File: src/rtl/morse_char_queue_if.sv
// rtl/morse_char_queue_if.sv - decoder/driver side signals of the Morse character queue
interface morse_char_queue_if #(
    parameter int DEPTH = 8,
    parameter int COLS  = 16
);
    localparam int CNT_W = $clog2(DEPTH + 1);
    localparam int COL_W = $clog2(COLS + 1);

    logic             en;
    logic [7:0]       char_in;
    logic             char_stb;
    logic             char_ok;
    logic             drv_ready;
    logic [7:0]       char_out;
    logic             write_out;
    logic             is_cmd;
    logic [CNT_W-1:0] count;
    logic             full;
    logic             empty;
    logic             overflow;
    logic             cur_row;
    logic [COL_W-1:0] cur_col;

    modport slave (
        input  en, char_in, char_stb, char_ok, drv_ready,
        output char_out, write_out, is_cmd, count, full, empty, overflow, cur_row, cur_col
    );

    modport master (
        output en, char_in, char_stb, char_ok, drv_ready,
        input  char_out, write_out, is_cmd, count, full, empty, overflow, cur_row, cur_col
    );
endinterface

File: src/rtl/morse_char_queue.sv
// rtl/morse_char_queue.sv - character FIFO with LCD cursor tracking and serialized write issue
module morse_char_queue #(
    parameter int         DEPTH     = 8,
    parameter int         COLS      = 16,
    parameter logic [7:0] CMD_ROW1  = 8'hC0,
    parameter logic [7:0] CMD_CLEAR = 8'h01
) (
    input  logic                 i_clk,
    input  logic                 i_rst_n,
    morse_char_queue_if.slave    q_if
);
    localparam int CNT_W = $clog2(DEPTH + 1);
    localparam int COL_W = $clog2(COLS + 1);
    localparam int PTR_W = $clog2(DEPTH);

    typedef enum logic [1:0] {S_IDLE, S_WAIT_BUSY, S_WAIT_DONE} state_t;

    state_t           r_state;
    logic [7:0]       r_mem [DEPTH];
    logic [PTR_W-1:0] r_wr_ptr;
    logic [PTR_W-1:0] r_rd_ptr;
    logic [CNT_W-1:0] r_count;
    logic             r_overflow;
    logic [7:0]       r_char_out;
    logic             r_write_out;
    logic             r_is_cmd;
    logic             r_cur_row;
    logic [COL_W-1:0] r_cur_col;

    logic w_empty, w_full, w_push_req, w_idle_go, w_at_end;
    logic w_wrap, w_pop, w_bypass, w_store, w_lost;

    assign w_empty    = (r_count == '0);
    assign w_full     = (r_count == CNT_W'(DEPTH));
    assign w_push_req = q_if.char_stb & q_if.char_ok & q_if.en;
    assign w_idle_go  = q_if.en & q_if.drv_ready & (r_state == S_IDLE);
    assign w_at_end   = (r_cur_col == COL_W'(COLS));

    // Wrap commands wait for a pending character; an empty queue lets a fresh
    // push go straight to the driver without occupying a FIFO slot.
    assign w_wrap   = w_idle_go & w_at_end & ~w_empty;
    assign w_pop    = w_idle_go & ~w_at_end & ~w_empty;
    assign w_bypass = w_idle_go & ~w_at_end & w_empty & w_push_req;
    assign w_store  = w_push_req & ~w_bypass & (~w_full | w_pop);
    assign w_lost   = w_push_req & w_full & ~w_pop;

    always_ff @(posedge i_clk) begin
        if (w_store) begin
            r_mem[r_wr_ptr] <= q_if.char_in;
        end
    end

    always_ff @(posedge i_clk or negedge i_rst_n) begin
        if (!i_rst_n) begin
            r_state     <= S_IDLE;
            r_wr_ptr    <= '0;
            r_rd_ptr    <= '0;
            r_count     <= '0;
            r_overflow  <= 1'b0;
            r_char_out  <= 8'h00;
            r_write_out <= 1'b0;
            r_is_cmd    <= 1'b0;
            r_cur_row   <= 1'b0;
            r_cur_col   <= '0;
        end else begin
            r_write_out <= 1'b0;
            case (r_state)
                S_IDLE: begin
                    if (w_wrap) begin
                        r_write_out <= 1'b1;
                        r_is_cmd    <= 1'b1;
                        r_char_out  <= r_cur_row ? CMD_CLEAR : CMD_ROW1;
                        r_state     <= S_WAIT_BUSY;
                    end else if (w_pop || w_bypass) begin
                        r_write_out <= 1'b1;
                        r_is_cmd    <= 1'b0;
                        r_char_out  <= w_pop ? r_mem[r_rd_ptr] : q_if.char_in;
                        r_state     <= S_WAIT_BUSY;
                    end
                end
                S_WAIT_BUSY: if (!q_if.drv_ready) r_state <= S_WAIT_DONE;
                S_WAIT_DONE: if (q_if.drv_ready)  r_state <= S_IDLE;
                default:     r_state <= S_IDLE;
            endcase

            // Disable flushes state but leaves an in-flight driver handshake alone.
            if (!q_if.en) begin
                r_wr_ptr   <= '0;
                r_rd_ptr   <= '0;
                r_count    <= '0;
                r_overflow <= 1'b0;
                r_cur_row  <= 1'b0;
                r_cur_col  <= '0;
            end else begin
                if (w_store) r_wr_ptr <= r_wr_ptr + PTR_W'(1);
                if (w_pop)   r_rd_ptr <= r_rd_ptr + PTR_W'(1);
                r_count <= r_count + CNT_W'(w_store) - CNT_W'(w_pop);
                if (w_lost)  r_overflow <= 1'b1;
                if (w_wrap) begin
                    r_cur_row <= ~r_cur_row;
                    r_cur_col <= '0;
                end else if (w_pop || w_bypass) begin
                    r_cur_col <= r_cur_col + COL_W'(1);
                end
            end
        end
    end

    assign q_if.char_out  = r_char_out;
    assign q_if.write_out = r_write_out;
    assign q_if.is_cmd    = r_is_cmd;
    assign q_if.count     = r_count;
    assign q_if.full      = w_full;
    assign q_if.empty     = w_empty;
    assign q_if.overflow  = r_overflow;
    assign q_if.cur_row   = r_cur_row;
    assign q_if.cur_col   = r_cur_col;
endmodule

File: src/flat_wrapper.sv
// flat-port wrapper written by rule: the top's interface ports become plain ports
module morse_char_queue_flat 
#(
    parameter int         DEPTH     = 8,
    parameter int         COLS      = 16,
    parameter logic [7:0] CMD_ROW1  = 8'hC0,
    parameter logic [7:0] CMD_CLEAR = 8'h01
)
  (i_clk, i_rst_n, q_if_en, q_if_char_in, q_if_char_stb, q_if_char_ok, q_if_drv_ready, q_if_char_out, q_if_write_out, q_if_is_cmd, q_if_count, q_if_full, q_if_empty, q_if_overflow, q_if_cur_row, q_if_cur_col);
  morse_char_queue_if #(.DEPTH(DEPTH), .COLS(COLS)) q_if_i ();
  input  logic i_clk;
  input  logic i_rst_n;
  input wire logic [$bits(q_if_i.en)-1:0] q_if_en;
  input wire logic [$bits(q_if_i.char_in)-1:0] q_if_char_in;
  input wire logic [$bits(q_if_i.char_stb)-1:0] q_if_char_stb;
  input wire logic [$bits(q_if_i.char_ok)-1:0] q_if_char_ok;
  input wire logic [$bits(q_if_i.drv_ready)-1:0] q_if_drv_ready;
  output wire logic [$bits(q_if_i.char_out)-1:0] q_if_char_out;
  output wire logic [$bits(q_if_i.write_out)-1:0] q_if_write_out;
  output wire logic [$bits(q_if_i.is_cmd)-1:0] q_if_is_cmd;
  output wire logic [$bits(q_if_i.count)-1:0] q_if_count;
  output wire logic [$bits(q_if_i.full)-1:0] q_if_full;
  output wire logic [$bits(q_if_i.empty)-1:0] q_if_empty;
  output wire logic [$bits(q_if_i.overflow)-1:0] q_if_overflow;
  output wire logic [$bits(q_if_i.cur_row)-1:0] q_if_cur_row;
  output wire logic [$bits(q_if_i.cur_col)-1:0] q_if_cur_col;
  assign q_if_i.en = q_if_en;
  assign q_if_i.char_in = q_if_char_in;
  assign q_if_i.char_stb = q_if_char_stb;
  assign q_if_i.char_ok = q_if_char_ok;
  assign q_if_i.drv_ready = q_if_drv_ready;
  assign q_if_char_out = q_if_i.char_out;
  assign q_if_write_out = q_if_i.write_out;
  assign q_if_is_cmd = q_if_i.is_cmd;
  assign q_if_count = q_if_i.count;
  assign q_if_full = q_if_i.full;
  assign q_if_empty = q_if_i.empty;
  assign q_if_overflow = q_if_i.overflow;
  assign q_if_cur_row = q_if_i.cur_row;
  assign q_if_cur_col = q_if_i.cur_col;
  morse_char_queue #(.DEPTH(DEPTH), .COLS(COLS), .CMD_ROW1(CMD_ROW1), .CMD_CLEAR(CMD_CLEAR)) u_core (.i_clk(i_clk), .i_rst_n(i_rst_n), .q_if(q_if_i));
endmodule
File: config.mk
export PLATFORM = ihp-sg13g2
export DESIGN_NAME = morse_char_queue_flat
export DESIGN_NICKNAME = d
export VERILOG_FILES = /design/src/rtl/morse_char_queue_if.sv /design/src/rtl/morse_char_queue.sv /design/src/flat_wrapper.sv
export SDC_FILE = /design/constraint.sdc
export NUM_CORES = 1
export LEC_CHECK = 0
export BUFFER_PORTS_ARGS = -buffer_cell sg13g2_buf_2
export CORE_MARGIN = 25
export CORE_UTILIZATION = 54
export DETAILED_ROUTE_END_ITERATION = 10
export GPL_TIMING_DRIVEN = 0
export PLACE_DENSITY = 0.86
export RECOVER_POWER = 25
export SETUP_SLACK_MARGIN = 0.3
export SYNTH_ARGS = -nofsm -noshare
export SYNTH_HDL_FRONTEND = slang
export SYNTH_SLANG_ARGS = --single-unit
File: constraint.sdc
create_clock -name i_clk -period 1.5 [get_ports i_clk]
set_input_delay 0.3 -clock i_clk [delete_from_list [all_inputs] [get_ports i_clk]]
set_output_delay 0.3 -clock i_clk [all_outputs]
set_load 0.005 [all_outputs]
=== Word level (Yosys, flattened, before mapping) ===
Memories as Yosys holds them, arrays and structs flattened.
Index checks and enable logic that the tools add are counted.

* Flip-flop bits (word level): 29
* Bits in writable memories: 64
* Input port bits: 14
* Word-level logic and storage cells: 83
* Memories kept: 1

{| class="wikitable"
|+ Memories
! memory !! words !! width !! rd ports !! clocked after memory_dff !! wr ports !! RTL line !! text
|-
| u_core.r_mem || 8 || 8 || 1 || 0 || 1 || morse_char_queue.sv:19 || <nowiki>logic [7:0] r_mem [DEPTH];</nowiki>
|}

* Add/sub/neg operators: 5
* Equality and inequality tests: 12
* Muxes and demuxes: 28
* Bitwise operators: 21
* Reduce and logical (&&, ||, !) cells: 6

{| class="wikitable"
|+ Operators with widths
! kind !! count
|-
| two-way mux 8 bit || 4
|-
| two-way mux 5 bit || 3
|-
| AND 1 bit || 14
|-
| two-way mux 3 bit || 4
|-
| two-way mux 1 bit || 11
|-
| two-way mux 2 bit || 4
|-
| inequality test 2 x 1 -> 1 bit, second input constant || 4
|-
| adder 3 x 1 -> 3 bit, second input constant || 2
|-
| NOT 1 bit || 6
|-
| case mux 2 bit (3 select lines) || 1
|-
| adder 5 x 1 -> 5 bit, second input constant || 1
|-
| equality test 5 bit, second input constant || 1
|-
| adder 4 x 1 -> 4 bit || 1
|-
| equality test 4 bit, second input constant || 1
|-
| zero test 4 bit || 1
|-
| two-way mux 4 bit || 1
|-
| inequality test 2 bit, second input constant || 2
|-
| subtractor 4 x 1 -> 4 bit || 1
|-
| inequality test 3 x 1 -> 1 bit, second input constant || 1
|-
| inequality test 3 x 2 -> 1 bit, second input constant || 1
|-
| AND reduction 3 bit || 1
|-
| equality test 2 x 1 -> 1 bit, second input constant || 1
|-
| equality test 2 bit, second input constant || 1
|-
| zero test 2 bit || 1
|-
| 4 further kinds || 4
|}

=== Depth between registers and ports, before layout ===
Gate-level depths: netlist (run 1).

* Depth in word-level cells: 11
* Depth in mapped cells: 11
* Mapped depth without buffers: 6

=== Least setup slack after synthesis (run 1) ===
Ideal clock, no wire load.

* Path kind: reg-to-reg
* Start point: register u_core.r_count[2], in the netlist u_core.q_if.count[2]
* End point: memory u_core.r_mem[3][1]
* Library setup time: 122 ps
* Arrival: 1368 ps
* Required time: 1378 ps
* Slack: 10 ps
* Stages on the path, launching flop included: 12
* Cells stage by stage: dfrbpq_1 -> buf_8 -> or4_1 -> buf_4 -> nand4_1 -> buf_4 -> nand2b_2 -> a21o_1 -> buf_4 -> nor4_2 -> buf_8 -> mux2_1

* Cells in the longest elaborated chain, start to end: 8
* Elaborated cells between the ends (all ways): 13

{| class="wikitable"
|+ RTL lines
! item !! RTL line !! text
|-
| start, declared || morse_char_queue.sv:22 || <nowiki>logic [CNT_W-1:0] r_count;</nowiki>
|-
| start signal, assigned || morse_char_queue.sv:97 || <nowiki>r_count <= r_count + CNT_W'(w_store) - CNT_W'(w_pop);</nowiki>
|-
| zero test 4 bit || morse_char_queue.sv:33 || <nowiki>assign w_empty = (r_count == '0);</nowiki>
|-
| AND 1 bit (2 in a row) || morse_char_queue.sv:43 || <nowiki>assign w_bypass = w_idle_go & ~w_at_end & w_empty & w_push_req;</nowiki>
|-
| NOT 1 bit || morse_char_queue.sv:44 || <nowiki>assign w_store = w_push_req & ~w_bypass & (~w_full | w_pop);</nowiki>
|-
| AND 1 bit || morse_char_queue.sv:44 ||
|-
| AND 1 bit (*) || morse_char_queue.sv:44 ||
|-
| two-way mux 1 bit (*) || morse_char_queue.sv:48 || <nowiki>if (w_store) begin</nowiki>
|-
| two-way mux 1 bit (implied by the code) (*) || morse_char_queue.sv:49 || <nowiki>r_mem[r_wr_ptr] <= q_if.char_in;</nowiki>
|-
| end, declared || morse_char_queue.sv:19 ||
|}

Every way passes the cells marked *; elsewhere a longest branch is shown, timed or not.

=== Worst setup path in the final report (run 1) ===
* Start point: register u_core.r_count[2], in the netlist u_core.q_if.count[2]
* End point: memory u_core.r_mem[1][3]

The elaborated chain is that of the path after synthesis.

==> run_results.csv, run 1 <==
group,metric,value,unit
global_routing,use_metal4,0.000290,
clocking,cts_tree,"built",
worst_setup_path,arrival,1.86,ns
clocking,clk_pin_slew,0.04,ns
final_layout,area_delta_synth_final,25.4,%
final_layout,drive_above_1_share,0.211,
synth,synth-main-ff-cell,"dfrbpq_1",
min_path,hp-class,"in -> reg",
synth,synth_area_leader_cell,"dfrbpq_1",
global_routing,gr-total-overflow,0,
route,drt_iter0_drc,237,
final_layout,nFillCells,595,
sta,final.setup.worst_slack,-0.143,ns
die,die-area,0.0303,sq mm
global_routing,antenna_found_initial,0,
placement,port-buffer-count,28,
route,drc,0,
route,vias,3318,
synth,synth-simple-area-share,0.0877,
clocking,cts_hold_buffers,0,
sta,skew,0.00938,ns
synth,syn_avg_cell_area,23.3,sq um
final_layout,diodes,0,
worst_setup_path,crit_path_end_kind,"flop",
global_routing,gr-max-usage-layer,"Metal2",
pwr,p_leak,371,nW
worst_setup_path,cp_common_cell,"buf_8",
placement,hpwl,10900,um
worst_setup_path,cp-start-kind,"flop",
sta,hold_viol,0,
worst_setup_path,crit_type,"reg -> reg",
route,via_per_inst,6.09,
pwr,peakVddDrop,12600,uV
synth,synth_xor_area_frac,0.0192,
die,die_h,174,um
clocking,clockBufferDepth,2,
clocking,cts.sinks,93,
synth,synth_most_common_cell,"dfrbpq_1",
placement,dp.cells,473,
route,wl_per_cell,29.2,um
final_layout,multi_input_area,0.00330,sq mm
sta,setup_viol,65,
die,die_w,174,um
synth,muxShareOfSynthArea,0.233,
route,routed_wl,15900,um
die,tap_cells,0,
run_status,violations,"max-fanout violations, negative setup slack",
synth,synthTopCellsByArea,"dfrbpq_1 (55%), mux2_1 (16%), mux4_1 (7.3%)",
sta,slew_headroom,0.880,
synth,synth_cell_types,31,
global_routing,grt.metal2_usage,0.180,
worst_setup_path,path_max_fanout,8,
die,io_pins,37,
final_layout,final_cell_area,0.0104,sq mm
synth,synth_area,0.00830,sq mm
synth,ys_seq_elements,93,
clocking,cts-root-buf,"buf_4",
worst_setup_path,crit_path_top_delay_cell,"dfrbpq_2",
die,rows,32,
sta,drv_fanout,1,
sta,max_freq,608,MHz
sta,period_needed,1.64,ns
pwr,power_density,634,mW/mm^2
synth,yosys_warnings,1,
clocking,clkLatencyLatePin,0.34,ns
synth,synth_compound_gate_area_share,0.0540,
sta,slew_violations,0,
synth,yosysSeqAreaShare,0.549,
sta,worst_slew_pin_slew,0.301,ns
sta,fin_crit_sh,1.10,
worst_setup_path,required,1.72,ns
global_routing,grt_pass1_wl,24400,um
worst_setup_path,crit_chain,"buf_8, or4_1, buf_8, nand4_1, buf_4, buf_8, nand2b_2, a21o_1, buf_8, buf_8, nor4_2, buf_8, mux2_1",
pwr,finalPower,6.60,mW
final_layout,post_layout_nonfiller_instances,545,
sta,final.setup.tns,-5.34,ns
worst_setup_path,max_stage_delay,0.20,ns
flow_run,max_cap_violations,0,
placement,preCtsSetupSlack,-0.559,ns
clocking,cts_buffers,17,
synth,synth_top_area_frac,0.549,
global_routing,grt_util_all_layers,0.0709,
sta,rsz0062_at_grt,"true",
global_routing,grt_max_degree,17,
placement,finalWeightedCongestion,0.493,
route,firstDrtPassIters,4,
run_status,status,"finished with violations",
die,initial_utilization,0.556,
synth,synth_cells,357,
route,postRouteAntennaNets,0,
final_layout,fin_nets,546,
synth,synth_comb_area_leader,"multiplexers",
clocking,h-tree-depth,4,
die,fp.coreArea,0.0149,sq mm
global_routing,global_route.usage.metal3,0.111,
placement,post_dp_cell_area,0.00922,sq mm
synth,netlist_top_cells_count,"dfrbpq_1 (93), mux2_1 (73), o21ai_1 (18)",
global_routing,grt_pass1_vias,3428,
final_layout,regArea,0.00457,sq mm
cell families (layout without fill, tap and decap cells):
| logic type | Yosys count | count (layout) |
|---|---|---|
| and+or+nand+nor | 73 | 73 |
| muxes | 89 | 89 |
| AOI/OAI and AO/OA | 43 | 43 |
| DFF | 93 | 93 |
| xor gates and xnor gates | 11 | 11 |
| buffers and inverters | 47 | 172 |
| other | 1 | 64 |
final cells by class:
| class | count | area share |
|---|---|---|
| timing repair buffer | 93 | 0.0997 |
| clock inverter | 3 | 0.00157 |
| inverter | 11 | 0.00593 |
| multi-input combinational | 216 | 0.317 |
| buffer | 36 | 0.0467 |
| tie | 64 | 0.0446 |
| sequential | 93 | 0.439 |
| clock buffer | 29 | 0.0460 |
flip-flops by register name, summed over array words and instances (netlist names):
name / cells
u_core.q_if.overflow: 1
u_core.q_if.is_cmd: 1
u_core.r_wr_ptr: 3
u_core.q_if.count: 4
u_core.r_state: 2
u_core.r_rd_ptr: 3
u_core.q_if.write_out: 1
u_core.q_if.cur_col: 5
u_core.q_if.cur_row: 1
u_core.q_if.char_out: 8
u_core.r_mem: 64
where the power goes:
group / internal (mW) / switching, mW / total, mW
Clock: 0.900 / 0.633 / 1.53
Combinational: 0.643 / 0.433 / 1.08
Sequential: 3.85 / 0.134 / 3.99
cell usage in the layout, fill, tap and decap left out:
cell	instances
nor3_1	3
buf_8	37
nor4_2	5
dfrbpq_1	86
nand4_1	5
xnor2_1	5
nor2b_1	4
buf_1	66
nand2_1	9
tiehi	64
mux4_1	16
and3_1	3
a221oi_1	4
mux2_1	73
a21oi_1	7
inv_1	13
or3_1	1
nand3_1	10
a22oi_1	7
a21oi_2	2
nand2b_1	5
buf_4	8
a21o_1	5
nor2_1	4
buf_2	44
nand2_2	3
buf_16	3
xor2_1	6
and2_1	15
nand2b_2	1
nor2_2	4
o21ai_1	18
inv_2	1
dfrbpq_2	7
or4_1	1
through the flow:
| step | hold slack (ns) | util |
|---|---|---|
| global route | 0.102 | 0.698 |
| floorplan | 0.270 | - |
| CTS | 0.114 | 0.685 |
| finish | 0.126 | 0.698 |
| global placement | 0.276 | 0.605 |
| detailed placement | 0.278 | 0.618 |
worst max-delay path: cells and delay by family (launching register included):
family / cells / cell delay [ns]
multiplexers: 1 / 0.17
buffers and inverters: 7 / 0.62
AND/OR/NAND/NOR: 4 / 0.39
flip-flops: 1 / 0.20
AO/OA/AOI/OAI: 1 / 0.13
metal layers:
metal	wire, um	share of wire
Metal4	597	0.038
Metal3	6850	0.43
Metal2	8450	0.53
Metal5	2	0.00013
what timing repair did:
action | 4_1_cts | 5_1_grt
setup endpoints to repair | 92 | 93
resized for setup | 49 | 20
pin swaps | 13 | 7
setup buffers | 34 | 6
final timing paths:
| check | start | to | slack (ns) | cells after the start |
|---|---|---|---|---|
| setup / recovery | u_core.q_if.count[2] | u_core.r_mem[1][3] | -0.14 | 13 |
| setup reg to reg | u_core.q_if.count[2] | u_core.r_mem[1][3] | -0.14 | 13 |
| max in group asynchronous | i_rst_n | u_core.q_if.count[1] | 0.57 | 4 |
| min in group asynchronous | i_rst_n | u_core.q_if.is_cmd | 0.37 | 2 |
| hold / removal | q_if_drv_ready | u_core.r_state[1] | 0.13 | 2 |
| hold reg to reg | u_core.q_if.char_out[5] | u_core.q_if.char_out[5] | 0.29 | 2 |
No activity file was read; power rests on OpenSTA's default activity.
==> run 2: changes to the inputs <==
--- a/config.mk
+++ b/config.mk
@@ -6,8 +6,10 @@
 export NUM_CORES = 1
 export LEC_CHECK = 0
 export BUFFER_PORTS_ARGS = -buffer_cell sg13g2_buf_2
+export CELL_PAD_IN_SITES_DETAIL_PLACEMENT = 0
+export CELL_PAD_IN_SITES_GLOBAL_PLACEMENT = 1
 export CORE_MARGIN = 25
-export CORE_UTILIZATION = 54
+export CORE_UTILIZATION = 46
 export DETAILED_ROUTE_END_ITERATION = 10
 export GPL_TIMING_DRIVEN = 0
 export PLACE_DENSITY = 0.86
==> run_results.csv, run 2 (synthesized netlist as in run 1, its figures left out) <==
group,metric,value,unit
worst_setup_path,path_buf_inv,11,
worst_setup_path,crit_chain,"buf_8, or4_1, buf_8, nand4_1, buf_4, buf_16, buf_2, buf_8, buf_8, buf_8, buf_16, nor2_2, buf_1, buf_1, a22oi_1, xnor2_1, and2_1",
sta,setup_viol,84,
final_layout,largest_reg_flops,64,
route,wl_per_cell,28.3,um
route,drt_iter0_drc,147,
worst_setup_path,ff2ff_path_depth,17,
pwr,power.combinational.fraction,0.166,
clocking,cts.sinks,93,
final_layout,top_register,"u_core.r_mem",
die,tap_cells,0,
worst_setup_path,reg2reg_slack,-0.23,ns
route,routed_wl,15800,um
clocking,h-tree-depth,4,
global_routing,gr-total-overflow,0,
route,firstDrtPassIters,4,
worst_setup_path,cp-endpoint,"u_core.q_if.count[2]",
final_layout,layout_commonest_cell,"dfrbpq_1",
global_routing,grt_pass1_wl,23700,um
die,initial_utilization,0.470,
sta,period_needed,1.73,ns
worst_setup_path,cp-start-kind,"flop",
die,die_w,184,um
final_layout,drive_above_1_share,0.212,
worst_setup_path,path_max_fanout,3,
sta,hold_viol,0,
sta,fin_crit_sh,1.15,
worst_setup_path,rr_endpoint,"u_core.q_if.count[2]",
placement,hpwl,10800,um
sta,final.setup.worst_slack,-0.226,ns
route,postRouteAntennaNets,0,
clocking,cts_tree,"built",
sta,slew_violations,0,
global_routing,grt_max_degree,17,
sta,skew,0.00465,ns
pwr,seqPwrFrac,0.601,
clocking,cts-root-buf,"buf_4",
global_routing,grt_pass1_vias,3316,
route,vias,3278,
die,fp.coreArea,0.0177,sq mm
min_path,min_from,"q_if_drv_ready",
global_routing,antenna_found_initial,0,
worst_setup_path,crit_path_top_delay_cell,"or4_1",
sta,rsz0062_at_grt,"true",
worst_setup_path,max_stage_delay,0.21,ns
route,metal4_length,340,um
pwr,switchingPower,1.20,mW
route,drc,0,
flow_run,max_cap_violations,0,
worst_setup_path,r2r-start,"u_core.q_if.count[2]",
die,rows,35,
sta,final.setup.tns,-12.74,ns
worst_setup_path,cp_common_cell,"buf_8",
sta,slew_headroom,0.885,
worst_setup_path,crit_path_start,"u_core.q_if.count[2]",
final_layout,final_cell_mix,"dfrbpq_1 (89), mux2_1 (73), buf_1 (70)",
route,via_per_inst,5.90,
placement,finalWeightedCongestion,0.513,
worst_setup_path,required,1.72,ns
route,wl_metal2,8860,um
run_status,status,"finished with violations",
pwr,finalPower,6.62,mW
final_layout,fin_nets,557,
clocking,clkLatencyLatePin,0.34,ns
min_path,hp-class,"in -> reg",
pwr,p_leak,522,nW
clocking,clockBufferDepth,2,
run_status,violations,"max-fanout violations, negative setup slack",
final_layout,diodes,0,
worst_setup_path,crit_path_end_kind,"flop",
die,io_pins,37,
route,wl_metal3,6550,um
sta,drv_fanout,1,
sta,max_freq,579,MHz
worst_setup_path,arrival,1.95,ns
die,die_h,184,um
final_layout,area_delta_synth_final,27.4,%
placement,port-buffer-count,28,
clocking,clk_pin_slew,0.04,ns
worst_setup_path,path_delay_family,"buffers and inverters",
pwr,peakVddDrop,6170,uV
final_layout,utilization,0.599,
pwr,power_density,626,mW/mm^2
die,die-area,0.0340,sq mm
worst_setup_path,path_depth,17,
clocking,cts_buffers,17,
pwr,swShare,0.181,
pwr,power.clock.fraction,0.233,
sta,worst_slew_pin_slew,0.287,ns
pwr,cell_internal_pwr,5.42,mW
clocking,cts_hold_buffers,0,
global_routing,grt_util_all_layers,0.0628,
worst_setup_path,crit_type,"reg -> reg",
run 2: cell count changes in the layout (fill, tap and decap cells not counted), moves of 3 or more:
cell      before  now
buf_1         66   70
buf_2         44   47
buf_8         37   40
dfrbpq_1      86   89
dfrbpq_2       7    4
run 2: worst reg2reg max path, stage delays in order, from the launching register on:
cell	delay [ns]
dfrbpq_2	0.19
buf_8	0.07
or4_1	0.21
buf_8	0.09
nand4_1	0.05
buf_4	0.11
buf_16	0.07
buf_2	0.07
buf_8	0.07
buf_8	0.06
buf_8	0.06
buf_16	0.06
nor2_2	0.03
buf_1	0.08
buf_1	0.06
a22oi_1	0.11
xnor2_1	0.12
and2_1	0.10
run 2: worst min path at each step:
stage / end / slack (ns) / depth (start not counted)
after floorplan: u_core.q_if.char_out[1] / 0.27 / 2
after global placement: u_core.q_if.char_out[5] / 0.28 / 2
after detailed placement: u_core.q_if.char_out[5] / 0.28 / 2
after CTS: u_core.r_state[1] / 0.11 / 2
after global routing: u_core.r_state[1] / 0.11 / 2
final: u_core.r_state[1] / 0.12 / 2
run 2: final cells by class:
class                           instances  area (sq um)
Tie cell                               64           464
Timing Repair Buffer                  104          1240
Clock buffer                           29           479
Inverter                               11          61.7
Fill cell                             858          7080
Clock inverter                          3          16.3
Sequential cell                        93          4560
Multi-Input combinational cell        216          3290
Buffer                                 36           459
run 2: per-stage QoR:
| stage | hold slack (ns) | setup slack [ns] | area, sq um | instances |
|---|---|---|---|---|
| after floorplan | 0.270 | 0.0298 | 8780 | 420 |
| after global placement | 0.277 | -0.113 | 9030 | 448 |
| after detailed placement | 0.277 | -0.616 | 9220 | 474 |
| after CTS | 0.110 | -0.163 | 10400 | 545 |
| after global routing | 0.105 | -0.302 | 10600 | 556 |
| final | 0.120 | -0.226 | 10600 | 556 |
run 2: routing by layer:
metal,global-route usage,vias up,share of wire
Metal5,0,-,0
Metal4,0.00106,0,0.022
Metal3,0.0940,64,0.42
Metal2,0.164,1527,0.56
Metal1,-,1687,-
run 2: power groups by stage:
| stage | clock network, mW | registers, mW | logic, mW |
|---|---|---|---|
| floorplan | 0 | 3.98 | 0.610 |
| global placement | 0 | 4.01 | 0.827 |
| detailed placement | 0 | 4.02 | 0.869 |
| CTS | 1.57 | 3.98 | 1.02 |
| global route | 1.67 | 4.01 | 1.19 |
| finish | 1.54 | 3.98 | 1.10 |
run 2: what timing repair did:
item                                    CTS  global route
endpoints found under the hold margin     0             0
setup buffers                            39            11
resized for setup                        57            17
endpoints found under the setup margin   93            94
pin swaps                                18             4
==> run 3: changes to the inputs <==
--- a/config.mk
+++ b/config.mk
@@ -8,7 +8,7 @@
 export BUFFER_PORTS_ARGS = -buffer_cell sg13g2_buf_2
 export CELL_PAD_IN_SITES_DETAIL_PLACEMENT = 0
 export CELL_PAD_IN_SITES_GLOBAL_PLACEMENT = 1
-export CORE_MARGIN = 25
+export CORE_MARGIN = 30
 export CORE_UTILIZATION = 46
 export DETAILED_ROUTE_END_ITERATION = 10
 export GPL_TIMING_DRIVEN = 0
==> run_results.csv, run 3 (synthesized netlist as in run 1, its figures left out) <==
group,metric,value,unit
final_layout,final_cell_mix,"dfrbpq_1 (89), mux2_1 (73), buf_1 (64), tiehi (64), buf_2 (41)",
pwr,power_density,637,mW/mm^2
final_layout,layout_commonest_cell,"dfrbpq_1",
final_layout,regArea,0.00456,sq mm
die,die-area,0.0378,sq mm
sta,hold_viol,0,
final_layout,area_delta_synth_final,25.3,%
final_layout,utilization,0.587,
final_layout,largest_reg_flops,64,
clocking,cts-root-buf,"buf_4",
run_status,status,"finished with violations",
placement,hpwl,11200,um
die,io_pins,37,
final_layout,drive_above_1_share,0.195,
route,vias,3192,
clocking,cts_tree,"built",
pwr,seqPwrFrac,0.600,
final_layout,final_cell_area,0.0104,sq mm
pwr,cell_internal_pwr,5.43,mW
worst_setup_path,path_max_fanout,2,
worst_setup_path,cp-start-kind,"flop",
sta,max_freq,584,MHz
sta,whs,0.130,ns
min_path,hp-class,"in -> reg",
global_routing,grt_max_degree,17,
route,drc,0,
sta,period_needed,1.71,ns
clocking,clk_pin_slew,0.04,ns
pwr,swShare,0.180,
die,fp.coreArea,0.0177,sq mm
global_routing,gr-total-overflow,0,
final_layout,fin_nets,540,
route,routed_wl,15700,um
placement,post_dp_cell_area,0.00922,sq mm
sta,skew,0.00541,ns
global_routing,grt_pass1_wl,23900,um
route,wl_per_cell,29.2,um
worst_setup_path,crit_type,"reg -> out",
route,firstDrtPassIters,4,
placement,preCtsSetupSlack,-0.628,ns
sta,final.setup.worst_slack,-0.213,ns
die,initial_utilization,0.469,
final_layout,nFillCells,872,
sta,rsz0062_at_grt,"true",
clocking,cts_buffers,17,
pwr,power.combinational.fraction,0.168,
clocking,cts.sinks,93,
sta,slew_violations,0,
run_status,violations,"max-fanout violations, negative setup slack",
pwr,switchingPower,1.19,mW
route,postRouteAntennaNets,0,
sta,setup_viol,85,
worst_setup_path,required,1.20,ns
clocking,clkLatencyLatePin,0.34,ns
clocking,h-tree-depth,4,
placement,finalWeightedCongestion,0.514,
global_routing,grt_pass1_vias,3380,
die,die_h,194,um
pwr,power.clock.fraction,0.232,
clocking,cts_hold_buffers,0,
route,drt_iter0_drc,132,
worst_setup_path,crit_path_end_kind,"output pin",
sta,fin_crit_sh,1.14,
pwr,peakVddDrop,10100,uV
final_layout,diodes,0,
final_layout,multi_input_area,0.00329,sq mm
pwr,p_leak,534,nW
placement,port-buffer-count,28,
sta,worst_slew_pin_slew,0.289,ns
die,rows,35,
pwr,finalPower,6.63,mW
global_routing,grt_util_all_layers,0.0574,
final_layout,top_register,"u_core.r_mem",
worst_setup_path,arrival,1.41,ns
clocking,clockBufferDepth,2,
sta,slew_headroom,0.885,
flow_run,max_cap_violations,0,
global_routing,antenna_found_initial,0,
die,die_w,194,um
route,via_per_inst,5.92,
sta,drv_fanout,1,
die,tap_cells,0,
[run 3: changes by cell type in the layout (fill, tap and decap cells not counted)]
cell	delta
nand2_1	+1
nand2_2	-1
buf_8	-3
buf_4	-3
inv_1	+1
buf_2	-6
inv_2	-1
buf_16	+1
buf_1	-6
[run 3: power by group through the flow]
stage | Combinational, mW | Sequential [mW] | Clock (mW)
2_1_floorplan | 0.610 | 3.98 | 0
3_3_place_gp | 0.839 | 4.00 | 0
3_5_place_dp | 0.887 | 4.02 | 0
4_1_cts | 1.09 | 3.98 | 1.56
5_1_grt | 1.21 | 4.00 | 1.66
6_report | 1.11 | 3.97 | 1.54
[run 3: worst max-delay path, cell delays in order (launching register included)]
cell	delay [ns]
dfrbpq_2	0.19
buf_8	0.07
or4_1	0.22
buf_8	0.09
buf_1	0.07
buf_8	0.08
buf_8	0.07
buf_8	0.07
buf_8	0.07
buf_1	0.06
inv_1	0.03
buf_2	0.07
[run 3: worst paths after layout]
check,startpoint,slack (ns),cells after the start,to
worst max-delay path,u_core.q_if.count[2],-0.21,11,q_if_empty
worst min-delay path,q_if_drv_ready,0.13,2,u_core.r_state[1]
worst max register to register,u_core.q_if.count[2],-0.20,13,u_core.r_mem[2][5]
worst min register to register,u_core.q_if.char_out[4],0.29,2,u_core.q_if.char_out[4]
max in group asynchronous,i_rst_n,0.76,3,u_core.q_if.count[2]
min in group asynchronous,i_rst_n,0.42,2,u_core.q_if.count[1]
[run 3: repair_timing]
| action | in CTS | in global routing |
|---|---|---|
| endpoints found under the hold margin | 0 | 0 |
| gates cloned | 0 | 0 |
| setup buffers | 26 | 8 |
| setup endpoints to repair | 93 | 94 |
| gates resized for setup | 55 | 5 |
| pin swaps | 14 | 3 |
[run 3: layout make-up]
| cell class | instances | share of cell area |
|---|---|---|
| buffer | 36 | 0.0494 |
| tie | 64 | 0.0447 |
| multi-input combinational | 216 | 0.316 |
| timing repair buffer | 87 | 0.0977 |
| clock inverter | 3 | 0.00157 |
| inverter | 11 | 0.00576 |
| clock buffer | 29 | 0.0460 |
| sequential | 93 | 0.439 |
[run 3: per-layer routing]
layer   vias to the layer above  track usage  wire length [um]
Metal5                        -            0                 0
Metal3                       62       0.0899              6880
Metal1                     1650            -                 -
Metal2                     1480        0.146              8570
Metal4                        0     0.000480               270
[run 3: per-stage QoR]
step	std cells	TNS [ns]
global placement	448	-3.34
detailed placement	473	-25.05
CTS	531	-8.30
finish	539	-11.31
global route	539	-18.20
floorplan	420	0
